### src/rtl/matrix_sub_rowstream.sv
// Streaming element-wise matrix subtractor: one A row and one B row in, one
// registered difference row out per handshake, with optional saturation.
module matrix_sub_rowstream #(
  parameter int D_W  = 8,
  parameter int SA_R = 16,
  parameter int SA_C = 16,
  parameter int SAT  = 1,
  localparam int IDX_W = (SA_R > 1) ? $clog2(SA_R) : 1
) (
  input  logic                       I_CLK,
  input  logic                       I_RST_N,
  input  logic                       I_START,
  input  logic                       I_VLD,
  output logic                       O_RDY,
  input  logic [SA_C-1:0][D_W-1:0]   I_ROW_1,
  input  logic [SA_C-1:0][D_W-1:0]   I_ROW_2,
  output logic                       O_VLD,
  input  logic                       I_RDY,
  output logic [SA_C-1:0][D_W-1:0]   O_ROW,
  output logic [IDX_W-1:0]           O_ROW_IDX,
  output logic                       O_LAST,
  output logic                       O_DONE,
  output logic                       O_BUSY,
  output logic [1:0]                 O_STATE
);

  typedef enum logic [1:0] {
    S_IDLE  = 2'd0,
    S_RUN   = 2'd1,
    S_DRAIN = 2'd2
  } state_t;

  localparam logic [IDX_W-1:0] LAST_IDX = IDX_W'(SA_R - 1);

  state_t                     state_q, state_d;
  logic [IDX_W-1:0]           cnt_q, cnt_d;
  logic                       vld_q, vld_d;
  logic [SA_C-1:0][D_W-1:0]   row_q, row_d;
  logic [IDX_W-1:0]           idx_q, idx_d;
  logic                       last_q, last_d;
  logic                       done_q, done_d;
  logic                       rdy;
  logic                       accept;
  logic                       hs;

  function automatic logic [D_W-1:0] sub_elem(input logic [D_W-1:0] a,
                                               input logic [D_W-1:0] b);
    logic signed [D_W:0] diff;
    diff = $signed({a[D_W-1], a}) - $signed({b[D_W-1], b});
    if ((SAT != 0) && (diff[D_W] != diff[D_W-1]))
      sub_elem = diff[D_W] ? {1'b1, {(D_W-1){1'b0}}} : {1'b0, {(D_W-1){1'b1}}};
    else
      sub_elem = diff[D_W-1:0];
  endfunction

  // Valid/ready: a transfer happens on a port when its valid and ready are both
  // high at the rising edge; valid never waits on ready, and the output payload
  // holds while O_VLD is high and I_RDY is low. The input side is ready whenever
  // the output register is empty or being drained in the same cycle.
  always_comb begin
    rdy    = (state_q == S_RUN) && (!vld_q || I_RDY);
    accept = I_VLD && rdy;
    hs     = vld_q && I_RDY;

    state_d = state_q;
    cnt_d   = cnt_q;
    vld_d   = vld_q;
    row_d   = row_q;
    idx_d   = idx_q;
    last_d  = last_q;
    done_d  = 1'b0;

    case (state_q)
      S_IDLE: begin
        if (I_START) begin
          state_d = S_RUN;
          cnt_d   = '0;
        end
      end
      S_RUN: begin
        if (accept) begin
          if (cnt_q == LAST_IDX) begin
            state_d = S_DRAIN;
            cnt_d   = '0;
          end else begin
            cnt_d = cnt_q + IDX_W'(1);
          end
        end
      end
      S_DRAIN: begin
        // DONE cycle still counts as DRAIN so a START landing on it is dropped.
        if (done_q)  state_d = S_IDLE;
        else if (hs) done_d  = 1'b1;
      end
      default: state_d = S_IDLE;
    endcase

    if (accept) begin
      for (int j = 0; j < SA_C; j++) row_d[j] = sub_elem(I_ROW_1[j], I_ROW_2[j]);
      vld_d  = 1'b1;
      idx_d  = cnt_q;
      last_d = (cnt_q == LAST_IDX);
    end else if (hs) begin
      vld_d = 1'b0;
    end
  end

  always_ff @(posedge I_CLK or negedge I_RST_N) begin
    if (!I_RST_N) begin
      state_q <= S_IDLE;
      cnt_q   <= '0;
      vld_q   <= 1'b0;
      row_q   <= '0;
      idx_q   <= '0;
      last_q  <= 1'b0;
      done_q  <= 1'b0;
    end else begin
      state_q <= state_d;
      cnt_q   <= cnt_d;
      vld_q   <= vld_d;
      row_q   <= row_d;
      idx_q   <= idx_d;
      last_q  <= last_d;
      done_q  <= done_d;
    end
  end

  assign O_RDY     = rdy;
  assign O_VLD     = vld_q;
  assign O_ROW     = row_q;
  assign O_ROW_IDX = idx_q;
  assign O_LAST    = last_q;
  assign O_DONE    = done_q;
  assign O_BUSY    = (state_q != S_IDLE);
  assign O_STATE   = state_q;

endmodule

### config.mk
export PLATFORM = asap7
export DESIGN_NAME = matrix_sub_rowstream
export DESIGN_NICKNAME = d
export VERILOG_FILES = /design/src/rtl/matrix_sub_rowstream.sv
export SDC_FILE = /design/constraint.sdc
export NUM_CORES = 1
export LEC_CHECK = 0
export BUFFER_PORTS_ARGS = -buffer_cell BUFx2_ASAP7_75t_R
export CAP_MARGIN = 40
export CORE_ASPECT_RATIO = 1.4
export CORE_UTILIZATION = 50
export CORNER = TC
export CTS_CLUSTER_SIZE = 25
export DETAILED_ROUTE_END_ITERATION = 7
export PLACE_DENSITY_LB_ADDON = 0.15
export SKIP_CTS_REPAIR_TIMING = 1
export SYNTH_ARGS = -nofsm -noshare
export SYNTH_HDL_FRONTEND = slang
export SYNTH_SLANG_ARGS = --single-unit
### constraint.sdc
# times in ps, capacitances in fF
create_clock -name I_CLK -period 560 [get_ports I_CLK]
set_input_delay 112 -clock I_CLK [delete_from_list [all_inputs] [get_ports I_CLK]]
set_output_delay 112 -clock I_CLK [all_outputs]
set_load 0.5 [all_outputs]
### asap7_excerpts/config.mk
# Excerpt of asap7/config.mk
# The design's config.mk overrides what is set with ?=.
export DONT_USE_CELLS          = *x1p*_ASAP7* *xp*_ASAP7*
export DONT_USE_CELLS          += SDF* ICG*
export IO_PLACER_H             ?= M4
export IO_PLACER_V             ?= M5
export PLACE_DENSITY ?= 0.60
export MIN_ROUTING_LAYER       ?= M2
export MIN_CLK_ROUTING_LAYER   ?= M4
export MAX_ROUTING_LAYER       ?= M7
### asap7_excerpts/tech.lef
# Excerpt of asap7/lef/asap7_tech_1x_201209.lef
LAYER M1
  TYPE ROUTING ;
  DIRECTION VERTICAL ;
  PITCH 0.036 ;
  WIDTH 0.018 ;
END M1
LAYER M2
  TYPE ROUTING ;
  DIRECTION HORIZONTAL ;
  WIDTH 0.018 ;
  PITCH 0.045 0.036 ;
END M2
LAYER M3
  TYPE ROUTING ;
  DIRECTION VERTICAL ;
  PITCH 0.036 ;
  WIDTH 0.018 ;
END M3
LAYER M4
  TYPE ROUTING ;
  DIRECTION HORIZONTAL ;
  PITCH 0.048 ;
  WIDTH 0.024 ;
END M4
LAYER M5
  TYPE ROUTING ;
  DIRECTION VERTICAL ;
  PITCH 0.048 ;
  WIDTH 0.024 ;
END M5
LAYER M6
  TYPE ROUTING ;
  DIRECTION HORIZONTAL ;
  PITCH 0.064 ;
  WIDTH 0.032 ;
END M6
LAYER M7
  TYPE ROUTING ;
  DIRECTION VERTICAL ;
  PITCH 0.064 ;
  WIDTH 0.032 ;
  TYPE ROUTING ;
  DIRECTION VERTICAL ;
END M7
# Excerpt of asap7/lef/asap7sc7p5t_28_R_1x_220121a.lef
SITE asap7sc7p5t
  CLASS CORE ;
  SIZE 0.054 BY 0.270 ;
END asap7sc7p5t
### asap7_excerpts/setRC.tcl
# Excerpt of asap7/setRC.tcl
# kohm/um and fF/um, for estimates until the routed wires are extracted.
set_layer_rc -layer M2 -resistance 4.62311E-02 -capacitance 1.84542E-01
set_layer_rc -layer M3 -resistance 3.63251E-02 -capacitance 1.53955E-01
set_layer_rc -layer M4 -resistance 2.03083E-02 -capacitance 1.89434E-01
set_layer_rc -layer M5 -resistance 1.93005E-02 -capacitance 1.71593E-01
set_layer_rc -layer M6 -resistance 1.18619E-02 -capacitance 1.76146E-01
set_layer_rc -layer M7 -resistance 1.25311E-02 -capacitance 1.47030E-01
set_wire_rc -signal -resistance 3.23151E-02 -capacitance 1.73323E-01
set_wire_rc -clock -resistance 5.13971E-02 -capacitance 1.44549E-01
### asap7_excerpts/cells.lib
/* Parts of the Liberty data used for synthesis and timing (excerpt, values as in the source). It
   holds, for a selection of cell families, the type with the most total area after synthesis of run
   1. Some cells of the worst setup path after layout of run 1 are included. Delay tables are given
   for some arcs of that path. Of an arc's conditions, only those that set its delay on the path are
   kept. All files have the units and conditions of the first. Everything else is left out. */
/* asap7/lib/NLDM/asap7sc7p5t_AO_RVT_TT_nldm_211120.lib.gz */
library (asap7sc7p5t_AO_RVT_TT_nldm_211120) {
  delay_model : table_lookup;
  capacitive_load_unit (1,ff);
  leakage_power_unit : "1pW";
  time_unit : "1ps";
  voltage_unit : "1V";
  nom_temperature : 25;
  nom_voltage : 0.7;
  operating_conditions (PVT_0P7V_25C) {
    process : 1;
    temperature : 25;
    voltage : 0.7;
  }
  lu_table_template (delay_template_7x7_x1) {
    variable_1 : input_net_transition;
    variable_2 : total_output_net_capacitance;
  }
  cell (AOI21x1_ASAP7_75t_R) {
    area : 0.11664;
    pin (Y) {
      direction : output;
      function : "(!A1 * !B) + (!A2 * !B)";
      timing () {
        related_pin : "B";
        timing_sense : negative_unate;
        timing_type : combinational;
        when : "(A1 * !A2)";
        cell_fall (delay_template_7x7_x1) {
          index_1 ("5, 10, 20, 40, 80, 160, 320");
          index_2 ("0.36, 0.72, 1.44, 2.88, 5.76, 11.52, 23.04");
          values ( \
            "5.66255, 6.61559, 8.50153, 12.1318, 19.261, 33.4237, 61.4772", \
            "7.20458, 8.33107, 10.2108, 13.9394, 21.1245, 35.29, 63.1798", \
            "9.29622, 10.8268, 13.32, 17.3159, 24.5138, 38.6495, 66.651", \
            "12.1319, 14.1958, 17.6991, 23.159, 31.7754, 45.9512, 73.7929", \
            "15.9794, 18.7919, 23.5678, 31.1132, 42.687, 60.04, 88.3349", \
            "21.3126, 25.0905, 31.4873, 41.7535, 57.5629, 81.4215, 116.768", \
            "28.3117, 33.3363, 41.7719, 55.6859, 77.2908, 110.072, 158.361" \
          );
        }
      }
    }
    pin (A1) {
      direction : input;
      capacitance : 1.11252;
      rise_capacitance : 1.09883;
      fall_capacitance : 1.11252;
    }
    pin (A2) {
      direction : input;
      capacitance : 0.963289;
      rise_capacitance : 0.963289;
      fall_capacitance : 0.962465;
    }
    pin (B) {
      direction : input;
      capacitance : 1.13437;
      rise_capacitance : 1.13437;
      fall_capacitance : 1.1324;
    }
  }
}
/* asap7/lib/NLDM/asap7sc7p5t_INVBUF_RVT_TT_nldm_220122.lib.gz */
library (asap7sc7p5t_INVBUF_RVT_TT_nldm_211120) {
  lu_table_template (delay_template_7x7_x1) {
    variable_1 : input_net_transition;
    variable_2 : total_output_net_capacitance;
  }
  cell (INVx1_ASAP7_75t_R) {
    area : 0.04374;
    leakage_power () {
      value : 51.1588;
    }
    pin (Y) {
      direction : output;
      function : "!A";
      timing () {
        related_pin : "A";
        timing_sense : negative_unate;
        timing_type : combinational;
        cell_rise (delay_template_7x7_x1) {
          index_1 ("5, 10, 20, 40, 80, 160, 320");
          index_2 ("0.72, 1.44, 2.88, 5.76, 11.52, 23.04, 46.08");
          values ( \
            "6.90715, 9.84125, 15.5755, 26.9756, 49.6911, 95.0852, 185.841", \
            "8.69936, 11.6159, 17.3129, 28.738, 51.4415, 96.774, 187.526", \
            "11.5932, 15.2686, 21.1646, 32.4575, 55.0418, 100.506, 191.151", \
            "15.6899, 20.6986, 28.2361, 39.9619, 62.513, 107.798, 198.791", \
            "21.0838, 28.1233, 38.7407, 54.3196, 77.9532, 123.03, 213.516", \
            "28.5652, 38.3047, 53.061, 74.7708, 106.1, 154.007, 243.749", \
            "38.8422, 52.0426, 72.259, 102.852, 146.785, 210.057, 305.864" \
          );
        }
      }
    }
    pin (A) {
      direction : input;
      capacitance : 0.619928;
      rise_capacitance : 0.619928;
      fall_capacitance : 0.619647;
    }
  }
}
/* asap7/lib/NLDM/asap7sc7p5t_SEQ_RVT_TT_nldm_220123.lib */
library (asap7sc7p5t_SEQ_RVT_TT_nldm_220123) {
  cell (DFFASRHQNx1_ASAP7_75t_R) {
    area : 0.37908;
    leakage_power () {
      value : 288.555;
    }
    pin (QN) {
      direction : output;
      function : "IQN";
    }
    pin (CLK) {
      direction : input;
      capacitance : 0.462899;
      rise_capacitance : 0.462899;
      fall_capacitance : 0.461096;
    }
    pin (D) {
      direction : input;
      capacitance : 0.561679;
      rise_capacitance : 0.561679;
      fall_capacitance : 0.558755;
    }
    pin (RESETN) {
      direction : input;
      capacitance : 0.73979;
      rise_capacitance : 0.73979;
      fall_capacitance : 0.737324;
    }
    pin (SETN) {
      direction : input;
      capacitance : 1.07945;
      rise_capacitance : 1.07724;
      fall_capacitance : 1.07945;
    }
    ff (IQN,IQNN) {
      clear : "!SETN";
      clocked_on : "CLK";
      next_state : "!D";
      preset : "!RESETN";
    }
  }
}
/* asap7/lib/NLDM/asap7sc7p5t_SIMPLE_RVT_TT_nldm_211120.lib.gz */
library (asap7sc7p5t_SIMPLE_RVT_TT_nldm_211120) {
  lu_table_template (delay_template_7x7_x1) {
    variable_1 : input_net_transition;
    variable_2 : total_output_net_capacitance;
  }
  cell (FAx1_ASAP7_75t_R) {
    area : 0.20412;
    pin (CON) {
      direction : output;
      function : "(!A * !B) + (!A * !CI) + (!B * !CI)";
    }
    pin (SN) {
      direction : output;
      function : "(A * B * !CI) + (A * !B * CI) + (!A * B * CI) + (!A * !B * !CI)";
      timing () {
        related_pin : "CON";
        timing_sense : negative_unate;
        timing_type : combinational_fall;
        when : "(A * B * !CI)";
        cell_fall (delay_template_7x7_x1) {
          index_1 ("5, 10, 20, 40, 80, 160, 320");
          index_2 ("0.72, 1.44, 2.88, 5.76, 11.52, 23.04, 46.08");
          values ( \
            "9.12427, 12.398, 18.7909, 31.5272, 56.9556, 107.771, 209.391", \
            "10.8285, 14.1095, 20.6066, 33.3658, 58.81, 109.612, 211.192", \
            "14.0135, 17.6039, 24.0146, 36.8151, 62.3052, 113.18, 214.715", \
            "18.2866, 23.1746, 31.0126, 44.0089, 69.345, 120.212, 221.661", \
            "23.8213, 30.5483, 41.0534, 57.5739, 83.5708, 133.98, 235.823", \
            "30.8099, 39.9598, 54.6252, 76.8691, 110.184, 161.981, 263.522", \
            "39.1439, 51.6344, 71.6335, 102.424, 148.252, 215.907, 320.89" \
          );
        }
      }
    }
    pin (A) {
      direction : input;
      capacitance : 1.82696;
      rise_capacitance : 1.82329;
      fall_capacitance : 1.82696;
    }
    pin (B) {
      direction : input;
      capacitance : 1.99671;
      rise_capacitance : 1.99586;
      fall_capacitance : 1.99671;
    }
    pin (CI) {
      direction : input;
      capacitance : 1.49446;
      rise_capacitance : 1.4923;
      fall_capacitance : 1.49446;
    }
  }
  cell (XNOR2x2_ASAP7_75t_R) {
    area : 0.16038;
    leakage_power () {
      value : 236.537;
    }
    pin (Y) {
      direction : output;
      function : "(A * B) + (!A * !B)";
    }
    pin (A) {
      direction : input;
      capacitance : 0.972655;
      rise_capacitance : 0.968393;
      fall_capacitance : 0.972655;
    }
    pin (B) {
      direction : input;
      capacitance : 0.940348;
      rise_capacitance : 0.940348;
      fall_capacitance : 0.83577;
    }
  }
}
[The excerpt's cells in the synthesized netlist of run 1]
Instances and area
  DFFASRHQNx1: count 141, area 53.450 um^2
  XNOR2x2: count 131, area 21.010 um^2
  INVx1: count 311, area 13.603 um^2
  AOI21x1: count 73, area 8.515 um^2
  FAx1: count 32, area 6.532 um^2
  types not in the excerpt (38): count 701, area 80.584 um^2
  total: count 1389, area 183.693 um^2

[Slew, load and delay along the final worst setup path of run 1]
With extracted wires. A load is pins plus wire; the timer also models wire resistance, so a delay can differ from the table's value at that load.
Launch
  path type: input -> register
  arrival at the input port: 112.0 ps
Arcs
  BUFx2: arc A -> Y, edges fall -> fall, input wire delay 0.0 ps, slew at the input 0.1 ps, output load 2.80 fF, cell delay 19.5 ps, arrival at the output 131.6 ps
  INVx1: arc A -> Y, edges fall -> rise, input wire delay 0.2 ps, slew at the input 14.4 ps, output load 1.55 fF, cell delay 13.6 ps, arrival at the output 145.4 ps
  AO211x2: arc A1 -> Y, edges rise -> rise, input wire delay 0.1 ps, slew at the input 17.5 ps, output load 1.28 fF, cell delay 30.3 ps, arrival at the output 175.9 ps
  AO221x1: arc B1 -> Y, edges rise -> rise, input wire delay 0.2 ps, slew at the input 12.4 ps, output load 1.93 fF, cell delay 31.1 ps, arrival at the output 207.1 ps
  NAND2x1: arc A -> Y, edges rise -> fall, input wire delay 0.3 ps, slew at the input 24.2 ps, output load 2.19 fF, cell delay 16.2 ps, arrival at the output 223.5 ps
  MAJx2: arc C -> Y, edges fall -> fall, input wire delay 0.1 ps, slew at the input 18.8 ps, output load 1.02 fF, cell delay 30.2 ps, arrival at the output 253.9 ps
  MAJx2: arc C -> Y, edges fall -> fall, input wire delay 0.1 ps, slew at the input 10.6 ps, output load 1.53 fF, cell delay 29.1 ps, arrival at the output 283.1 ps
  FAx1: arc CI -> CON, edges fall -> rise, input wire delay 0.1 ps, slew at the input 12.5 ps, output load 5.60 fF, cell delay 59.5 ps, arrival at the output 342.6 ps
  FAx1: arc CON -> SN, edges rise -> fall, input wire delay 0.0 ps, slew at the input 116.0 ps, output load 3.59 fF, cell delay 51.8 ps, arrival at the output 394.4 ps
  NAND2x1: arc A -> Y, edges fall -> rise, input wire delay 0.3 ps, slew at the input 108.1 ps, output load 3.56 fF, cell delay 53.5 ps, arrival at the output 448.2 ps
  AND5x1: arc D -> Y, edges rise -> rise, input wire delay 0.5 ps, slew at the input 60.0 ps, output load 1.22 fF, cell delay 50.0 ps, arrival at the output 498.7 ps
  AOI21x1: arc B -> Y, edges rise -> fall, input wire delay 0.1 ps, slew at the input 23.0 ps, output load 0.50 fF, cell delay 10.3 ps, arrival at the output 509.1 ps
  OA211x2: arc C -> Y, edges fall -> fall, input wire delay 0.0 ps, slew at the input 13.3 ps, output load 0.76 fF, cell delay 37.9 ps, arrival at the output 547.0 ps
At the end point
  arrival: 547.0 ps
  required time: 623.2 ps
  setup slack: 76.2 ps

==> results of run 1 <==
[routing by layer]
metal  wire, um  vias up
M1            -     5519
M2         1380     7716
M3         2160      848
M4          542      192
M5          210        0
M6            0        0
M7            0        -
[flip-flops by register name (all words and copies together), names as in the netlist]
name,flops
O_DONE,1
O_ROW_IDX,4
O_LAST,1
O_ROW,128
O_STATE,2
O_VLD,1
cnt_q,4
[worst paths after layout]
check | start | endpoint | slack, ps | cells after the start
min | I_RST_N | O_ROW[69] | 46 | 1
min in group I_CLK | I_RDY | O_DONE | 52 | 2
min reg2reg | O_ROW[117] | O_ROW[117] | 57 | 1
max reg2reg | O_STATE[0] | O_ROW[22] | 182 | 5
max | I_ROW_2[73] | O_ROW[77] | 76 | 12
max in group asynchronous | I_RST_N | O_ROW[117] | 388 | 2
[worst register-to-register path, stage delays in order, from the launching register on]
cell	delay, ps
DFFASRHQNx1	85
INVx4	18
AND4x2	111
OAI21x1	71
OR3x1	46
OA211x2	37
[cells in the final DEF (no fill, tap or decap), types with 8 or more instances in the layout]
| master | n |
|---|---|
| NAND3x1 | 8 |
| DFFASRHQNx1 | 141 |
| OA22x2 | 21 |
| TIEHIx1 | 141 |
| INVx1 | 311 |
| OA211x2 | 66 |
| AOI21x1 | 73 |
| AOI22x1 | 29 |
| AO221x1 | 35 |
| XNOR2x2 | 131 |
| FAx1 | 32 |
| BUFx3 | 9 |
| AO22x1 | 46 |
| OAI21x1 | 9 |
| OR2x2 | 46 |
| MAJx2 | 95 |
| BUFx2 | 399 |
| NOR2x1 | 35 |
| AO21x1 | 29 |
| OA21x2 | 39 |
| NAND2x1 | 69 |
| XOR2x2 | 15 |
| BUFx16f | 16 |
| AND3x1 | 27 |
| OR3x1 | 21 |
| AND2x2 | 25 |
| AO211x2 | 15 |
[through the flow]
stage          util (%)  setup WS (ps)  total power [mW]  cell area [um2]
3_5_place_dp       61.4           9.45              1.50              222
2_1_floorplan         -           53.3              1.20              190
4_1_cts            63.3           81.3              1.87              229
5_1_grt            63.3           68.5              1.93              229
3_3_place_gp       61.4           15.1              1.49              222
6_report           63.3           76.2              1.85              229
[where the power goes]
part | internal (mW) | switching [mW] | total [mW]
Clock | 0.229 | 0.136 | 0.365
Combinational | 0.456 | 0.420 | 0.876
Sequential | 0.522 | 0.0901 | 0.612
[kinds of logic after synthesis]
kind of cell	after synthesis	share of synthesized area [%]
AO/OA/AOI/OAI	373	26.0
buffers and inverters	349	9.20
AND/OR/NAND/NOR	252	12.6
XOR/XNOR	146	12.7
flip-flops	141	29.1
adder cells (fa/ha/maj)	127	10.3
other	1	0.0238
[area by class of cell]
type	count	area (um2)
Tap cell	166	4.84
Clock inverter	9	0.758
Fill cell	2052	133
Sequential cell	141	53.5
Timing Repair Buffer	414	30.8
Clock buffer	21	5.93
Multi-Input combinational cell	898	113
Inverter	312	13.7
Tie cell	141	6.17
==> flow_metrics.tcl, run 1 <==
set metrics [dict create \
    grt_pass1_vias 13800 \
    pwr_density_cell_mw_per_mm2 8090 \
    routed_via_density 6.79 \
    antenna_left 0 \
    synthArstFlopShare_pct 100 \
    gp_congestion 0.554 \
    worstSetupEndpointType "register" \
    synth_area_leader_cell "DFFASRHQNx1" \
    cts_tree "built" \
    postSynthCellCount 1389 \
    critPathMaxFanout 5 \
    syn_area_um2 184 \
    drcViolationCount 0 \
    worstSetupPathType "in2reg" \
    start_kind "input pin" \
    ys_warn_count 1 \
    clk_pin_slew_ps 13 \
    nets 2218 \
    syn_to_final_growth_pct 24.7 \
    grt_max_degree 61 \
    grt_pass1_wl_um 6770 \
    coreArea_um2 362 \
    timing.final.hold_violations 0 \
    worstMarginPinSlew_ps 181 \
    use_m3_pct 24.5 \
    synth_common_cells "INVx1, DFFASRHQNx1, XNOR2x2, MAJx2, AOI21x1" \
    synth_most_common_cell "INVx1" \
    crit_family "adder cells" \
    fp.dieArea_um2 449 \
    fmax_mhz 2070 \
    globalRouteOverflowTotal 0 \
    period_needed_ps 484 \
    max_stage_delay_ps 111 \
    gr-usage-all-layers_pct 11.5 \
    period_share_pct 86.4 \
    port_buffers 399 \
    stdcell_count 2102 \
    cts_num_sinks 141 \
    ys.flop_type "DFFASRHQNx1" \
    cts-root-buf "BUFx8" \
    ios 400 \
    fin_tns_setup_ps 0 \
    critPathBufInv 2 \
    synth-seq-cells 141 \
    path_cells "BUFx2 > INVx1 > AO211x2 > AO221x1 > NAND2x1 > MAJx2 > MAJx2 > FAx1 > NAND2x1 > AND5x1 > AOI21x1 > OA211x2" \
    antenna_cells 0 \
    avgSynthCellArea_um2 0.132 \
    drv_slew 0 \
    grtUsagem2_pct 22.2 \
    vdd_drop_max_mv 4.38 \
    die_x_um 18.2 \
    use_m4_pct 5.72 \
    hold_path_class "in2async" \
    drt_iter0_markers 278 \
    start_util_pct 50.8 \
    vias 14300 \
    die_height_um 24.7 \
    synth_seq_area_share_pct 29.1 \
    clock_latency_ps 79 \
    clockBufferDepth 2 \
    outcome "finished, final reports clean" \
    wl_per_cell_um 2.04 \
    whs_ps 45.8 \
    yosysTopAreaCellShare_pct 29.1 \
    grt-busiest-layer "M3" \
    drv_cap 0 \
    rsz0062_at_grt "false" \
    cp_slowest_cell "FAx1" \
    placed_cells 2072 \
    num_rows 83 \
    ctsHtreeMaxLevel 4 \
    synth.distinct_cells 43 \
    firstDrtPassIters 4 \
    power.leakage_nw 156 \
    dp.final_hpwl_um 3640 \
    drive_gt1_share_pct 46.7 \
    arrival_ps 547 \
    fin_skew_ps 6.55 \
    routed_wl_um 4290 \
    max_slew_margin_pct 43.4 \
    worstPathRequired_ps 623 \
    cts_buffers 17 \
    synthTopCellsByArea "DFFASRHQNx1, XNOR2x2, INVx1" \
    finalSetupViolCount 0 \
]
No activity file was read; power rests on OpenSTA's default activity.
==> run 2: changes to the inputs <==
- clock period: 560 -> 400 ps (I/O delays scaled with it)
==> run 2 against run 1 <==
  * Via count rose by 7.5%
  * Final area rose by 12%
  * Sequential share of layout area fell by 2.5 points
  * Clock power rose by 52%
  * Global-route usage rose by 0.78 points
  * Sequential cell count did not move
  * Register-to-register slack got worse by 100 ps
  * Cell count rose by 12%
  * Critical path depth rose by 1
  * Hold slack got worse by 38 ps
  * Core utilization rose by 7.5 points
  * Largest power group unchanged
==> flow_metrics.tcl, run 2 (synthesized netlist as in run 1, its figures left out) <==
set metrics [dict create \
    outcome "finished, final reports clean" \
    worstPathRequired_ps 453 \
    firstDrtPassIters 4 \
    coreArea_um2 362 \
    gp_congestion 0.558 \
    grt_pass1_wl_um 7210 \
    syn_to_final_growth_pct 39.4 \
    period_needed_ps 395 \
    drv_slew 0 \
    start_util_pct 50.8 \
    critPathMaxFanout 6 \
    wl_per_cell_um 1.94 \
    power.leakage_nw 190 \
    ios 400 \
    drcViolationCount 0 \
    reg2reg_depth 7 \
    clock_latency_ps 79 \
    largest_register_ffs 128 \
    globalRouteOverflowTotal 0 \
    stdcell_area_um2 256 \
    cts_tree "built" \
    worstSetupEndpointType "register" \
    cts_buffers 17 \
    final_cell_mix "BUFx2, BUFx3, INVx1, DFFASRHQNx1, TIEHIx1" \
    finalSetupViolCount 0 \
    period_share_pct 98.8 \
    crit_path_start "I_ROW_2[98]" \
    mostFrequentLayoutCell "BUFx2" \
    vdd_drop_max_mv 8.07 \
    wirelength_m2_um 1370 \
    antenna_cells 0 \
    hold_path_class "in2async" \
    fin_skew_ps 6.16 \
    cts-root-buf "BUFx8" \
    dp_slack_ps -73.9 \
    r2r_slack_ps 80 \
    antenna_left 0 \
    wl_m3_um 2340 \
    dpl_cell_area_um2 248 \
    setup_ws_ps 4.92 \
    start_kind "input pin" \
    grt_pass1_vias 15200 \
    vias 15300 \
    dp.final_hpwl_um 3950 \
    pwr_density_cell_mw_per_mm2 10700 \
    clockBufferDepth 2 \
    fmax_mhz 2530 \
    worstMarginPinSlew_ps 145 \
    ctsHtreeMaxLevel 4 \
    num_rows 83 \
    routed_via_density 6.54 \
    max_slew_margin_pct 54.8 \
    grt_max_degree 64 \
    gr-usage-all-layers_pct 12.3 \
    r2r-end "O_ROW[61]" \
    port_buffers 399 \
    cts_num_sinks 141 \
    worstSetupPathType "in2reg" \
    crit_end "O_ROW[101]" \
    arrival_ps 448 \
    die_height_um 24.7 \
    fp.dieArea_um2 449 \
    die_x_um 18.2 \
    routed_wl_um 4540 \
    timing.final.hold_violations 0 \
    m4_length_um 570 \
    clk_pin_slew_ps 12 \
    nets 2460 \
    drive_gt1_share_pct 56.0 \
    drt_iter0_markers 288 \
    r2r-start "O_STATE[0]" \
    drv_cap 0 \
    fin_total_pwr_mw 2.74 \
]
[run 2: cell count changes in the layout (fill, tap and decap cells not counted), sizes merged]
cell	change
BUF	+247
CKINVDC	+5
INV	-8
[run 2: worst min path at each step]
stage / from / end / slack, ps / cells after the start
floorplan: O_ROW[86] / O_ROW[86] / 55 / 1
global placement: O_ROW[70] / O_ROW[70] / 57 / 1
detailed placement: O_ROW[113] / O_ROW[113] / 57 / 1
CTS: I_RST_N / O_ROW[60] / 11 / 1
global route: I_RST_N / O_ROW[60] / 6 / 1
finish: I_RST_N / O_ROW[60] / 8 / 1
[run 2: report_power, final]
group | internal [mW] | switching, mW
Combinational | 0.714 | 0.612
Clock | 0.362 | 0.191
Sequential | 0.730 | 0.128
[run 2: critical path: stages]
cell and delay, ps:
BUFx2 24, INVx8 9, AO22x1 26, AO221x1 30, OA211x2 39, MAJx2 28
MAJx2 31, FAx1 57, BUFx3 25, OR2x2 31, AND2x4 26, AOI22x1 14
AND3x1 27
[run 2: metrics by stage]
stage               utilization (%)  instances  hold slack [ps]  TNS (ps)
floorplan                         -       1529             55.2     -1579
global placement               68.6       2309             56.9     -4400
detailed placement             68.6       2309             57.2     -4756
CTS                            70.6       2341             11.1         0
global route                   70.7       2346             5.89     -1.66
finish                         70.7       2346             8.19         0
[run 2: layer usage]
| metal | global-route usage, % | vias to the layer above | share of wire, % |
|---|---|---|---|
| M1 | - | 6005 | - |
| M2 | 23.2 | 8253 | 30 |
| M3 | 26.5 | 879 | 52 |
| M4 | 5.43 | 211 | 13 |
| M5 | 5.05 | 0 | 5.7 |
| M6 | 0 | 0 | 0 |
| M7 | 0 | - | 0 |
[run 2: area by class of cell]
class                           instances  area [um2]
Multi-Input combinational cell        898         114
Fill cell                            2025         106
Sequential cell                       141        53.5
Timing Repair Buffer                  656        52.1
Inverter                              312        18.2
Clock buffer                           26        6.84
Tie cell                              141        6.17
Tap cell                              166        4.84
Clock inverter                          6       0.554
==> run 3: changes to the inputs <==
- CELL_PAD_IN_SITES_DETAIL_PLACEMENT: unset -> 1
- CELL_PAD_IN_SITES_GLOBAL_PLACEMENT: unset -> 2
- CORE_ASPECT_RATIO: 1.4 -> unset
- CORE_UTILIZATION: 50 -> 31
- REMOVE_ABC_BUFFERS: unset -> 1
==> run 3 against run 2 <==
  * Sequential power is essentially flat
  * Clock power shrank 1%
  * Sequential share of layout area grew 0.24 points
  * Critical path depth is the same
  * Largest cell class unchanged
==> flow_metrics.tcl, run 3 (synthesized netlist as in run 1, its figures left out) <==
set metrics [dict create \
    outcome "finished, final reports clean" \
    r2r_slack_ps 80 \
    setup_ws_ps 3.56 \
    wl_per_cell_um 2.20 \
    dp.final_hpwl_um 4490 \
    worstMarginPinSlew_ps 144 \
    cts_buffers 17 \
    whs_ps 9.24 \
    final_cell_mix "BUFx2, INVx1, BUFx3, DFFASRHQNx1, TIEHIx1" \
    path_cells "BUFx2 > INVx1 > AO211x2 > AO221x1 > NAND2x1 > MAJx2 > MAJx2 > FAx1 > NAND2x1 > AND2x4 > AND4x1 > AOI21x1 > OA211x2" \
    fin_tns_setup_ps 0 \
    max_stage_delay_ps 82 \
    port_buffers 399 \
    vdd_drop_max_mv 3.44 \
    start_kind "input pin" \
    ctsHtreeMaxLevel 4 \
    antenna_left 0 \
    hold_path_class "in2async" \
    fin_total_pwr_mw 2.74 \
    finalSetupViolCount 0 \
    drv_slew 0 \
    fin_skew_ps 7.64 \
    drv_cap 0 \
    cts_num_sinks 141 \
    mostFrequentLayoutCell "BUFx2" \
    grt_pass1_vias 15700 \
    grt_pass1_wl_um 8140 \
    coreArea_um2 584 \
    cp_slowest_cell "FAx1" \
    period_needed_ps 396 \
    crit_family "adder cells" \
    antenna_cells 0 \
    clk_pin_slew_ps 12 \
    start_util_pct 31.5 \
    drcViolationCount 0 \
    syn_to_final_growth_pct 37.8 \
    globalRouteOverflowTotal 0 \
    drt_iter0_markers 251 \
    vias 15400 \
    clockBufferDepth 2 \
    fp.dieArea_um2 694 \
    nets 2481 \
    pwr_density_cell_mw_per_mm2 10800 \
    cts_tree "built" \
    dp_slack_ps -76.3 \
    cts-root-buf "BUFx8" \
    dpl_cell_area_um2 245 \
    rsz0062_at_grt "true" \
    critPathMaxFanout 4 \
    max_slew_margin_pct 55.0 \
    routed_via_density 6.46 \
    worstSetupPathType "in2reg" \
    worstSetupEndpointType "register" \
    num_rows 89 \
    drive_gt1_share_pct 53.2 \
    grt_max_degree 67 \
    timing.final.hold_violations 0 \
    worstPathRequired_ps 468 \
    critPathBufInv 2 \
    period_share_pct 99.1 \
    stdcell_area_um2 253 \
    routed_wl_um 5230 \
    ios 400 \
    arrival_ps 464 \
    largest_register_ffs 128 \
    die_height_um 26.3 \
    firstDrtPassIters 4 \
    fmax_mhz 2520 \
    power.leakage_nw 185 \
    clock_latency_ps 82 \
    die_x_um 26.3 \
    gr-usage-all-layers_pct 9.21 \
    gp_congestion 0.572 \
]
-- run 3: changes by cell type in the layout (fill, tap and decap cells not counted), sizes merged --
cell	previous run	this run
CKINVDC	5	0
BUF	682	705
INV	313	315
-- run 3: per-stage QoR --
stage	utilization [%]	cells
2_1_floorplan	-	1492
3_3_place_gp	42.0	2342
3_5_place_dp	42.0	2342
4_1_cts	43.3	2373
5_1_grt	43.3	2378
6_report	43.3	2378
-- run 3: worst paths after layout --
path,startpoint,end,cells after the start
max reg2reg,O_STATE[0],O_ROW[125],7
min,I_RST_N,O_ROW[46],1
min reg2reg,O_ROW[102],O_ROW[102],1
min in group I_CLK,I_RDY,O_DONE,2
max in group asynchronous,I_RST_N,O_ROW[97],2
max,I_ROW_2[81],O_ROW[85],13
-- run 3: metal layers --
layer  global-route usage (%)  wire length (um)  vias to the layer above
M4                       4.41               472                      241
M2                       18.9              2020                     8417
M1                          -                 -                     6046
M6                          0                 0                        0
M7                          0                 0                        -
M3                       18.5              2470                      665
M5                       3.34               275                        2
-- run 3: worst reg2reg max path, delay by kind of cell (launching register included) --
kind / cells / stage delay [ps]
AND/OR/NAND/NOR: 3 / 130
AO/OA/AOI/OAI: 2 / 46
buffers and inverters: 2 / 51
flip-flops: 1 / 84
-- run 3: report_power, final --
part	switching [mW]	total, mW	internal, mW
Sequential	0.127	0.857	0.730
Clock	0.191	0.546	0.355
Combinational	0.614	1.33	0.719
-- run 3: cell type report --
cell class,count,area [um2]
tap,178,5.19
clock inverter,3,0.248
inverter,312,13.7
multi-input combinational,898,113
fill,3942,331
timing repair buffer,677,54.1
clock buffer,28,6.84
tie,141,6.17
sequential,141,53.5
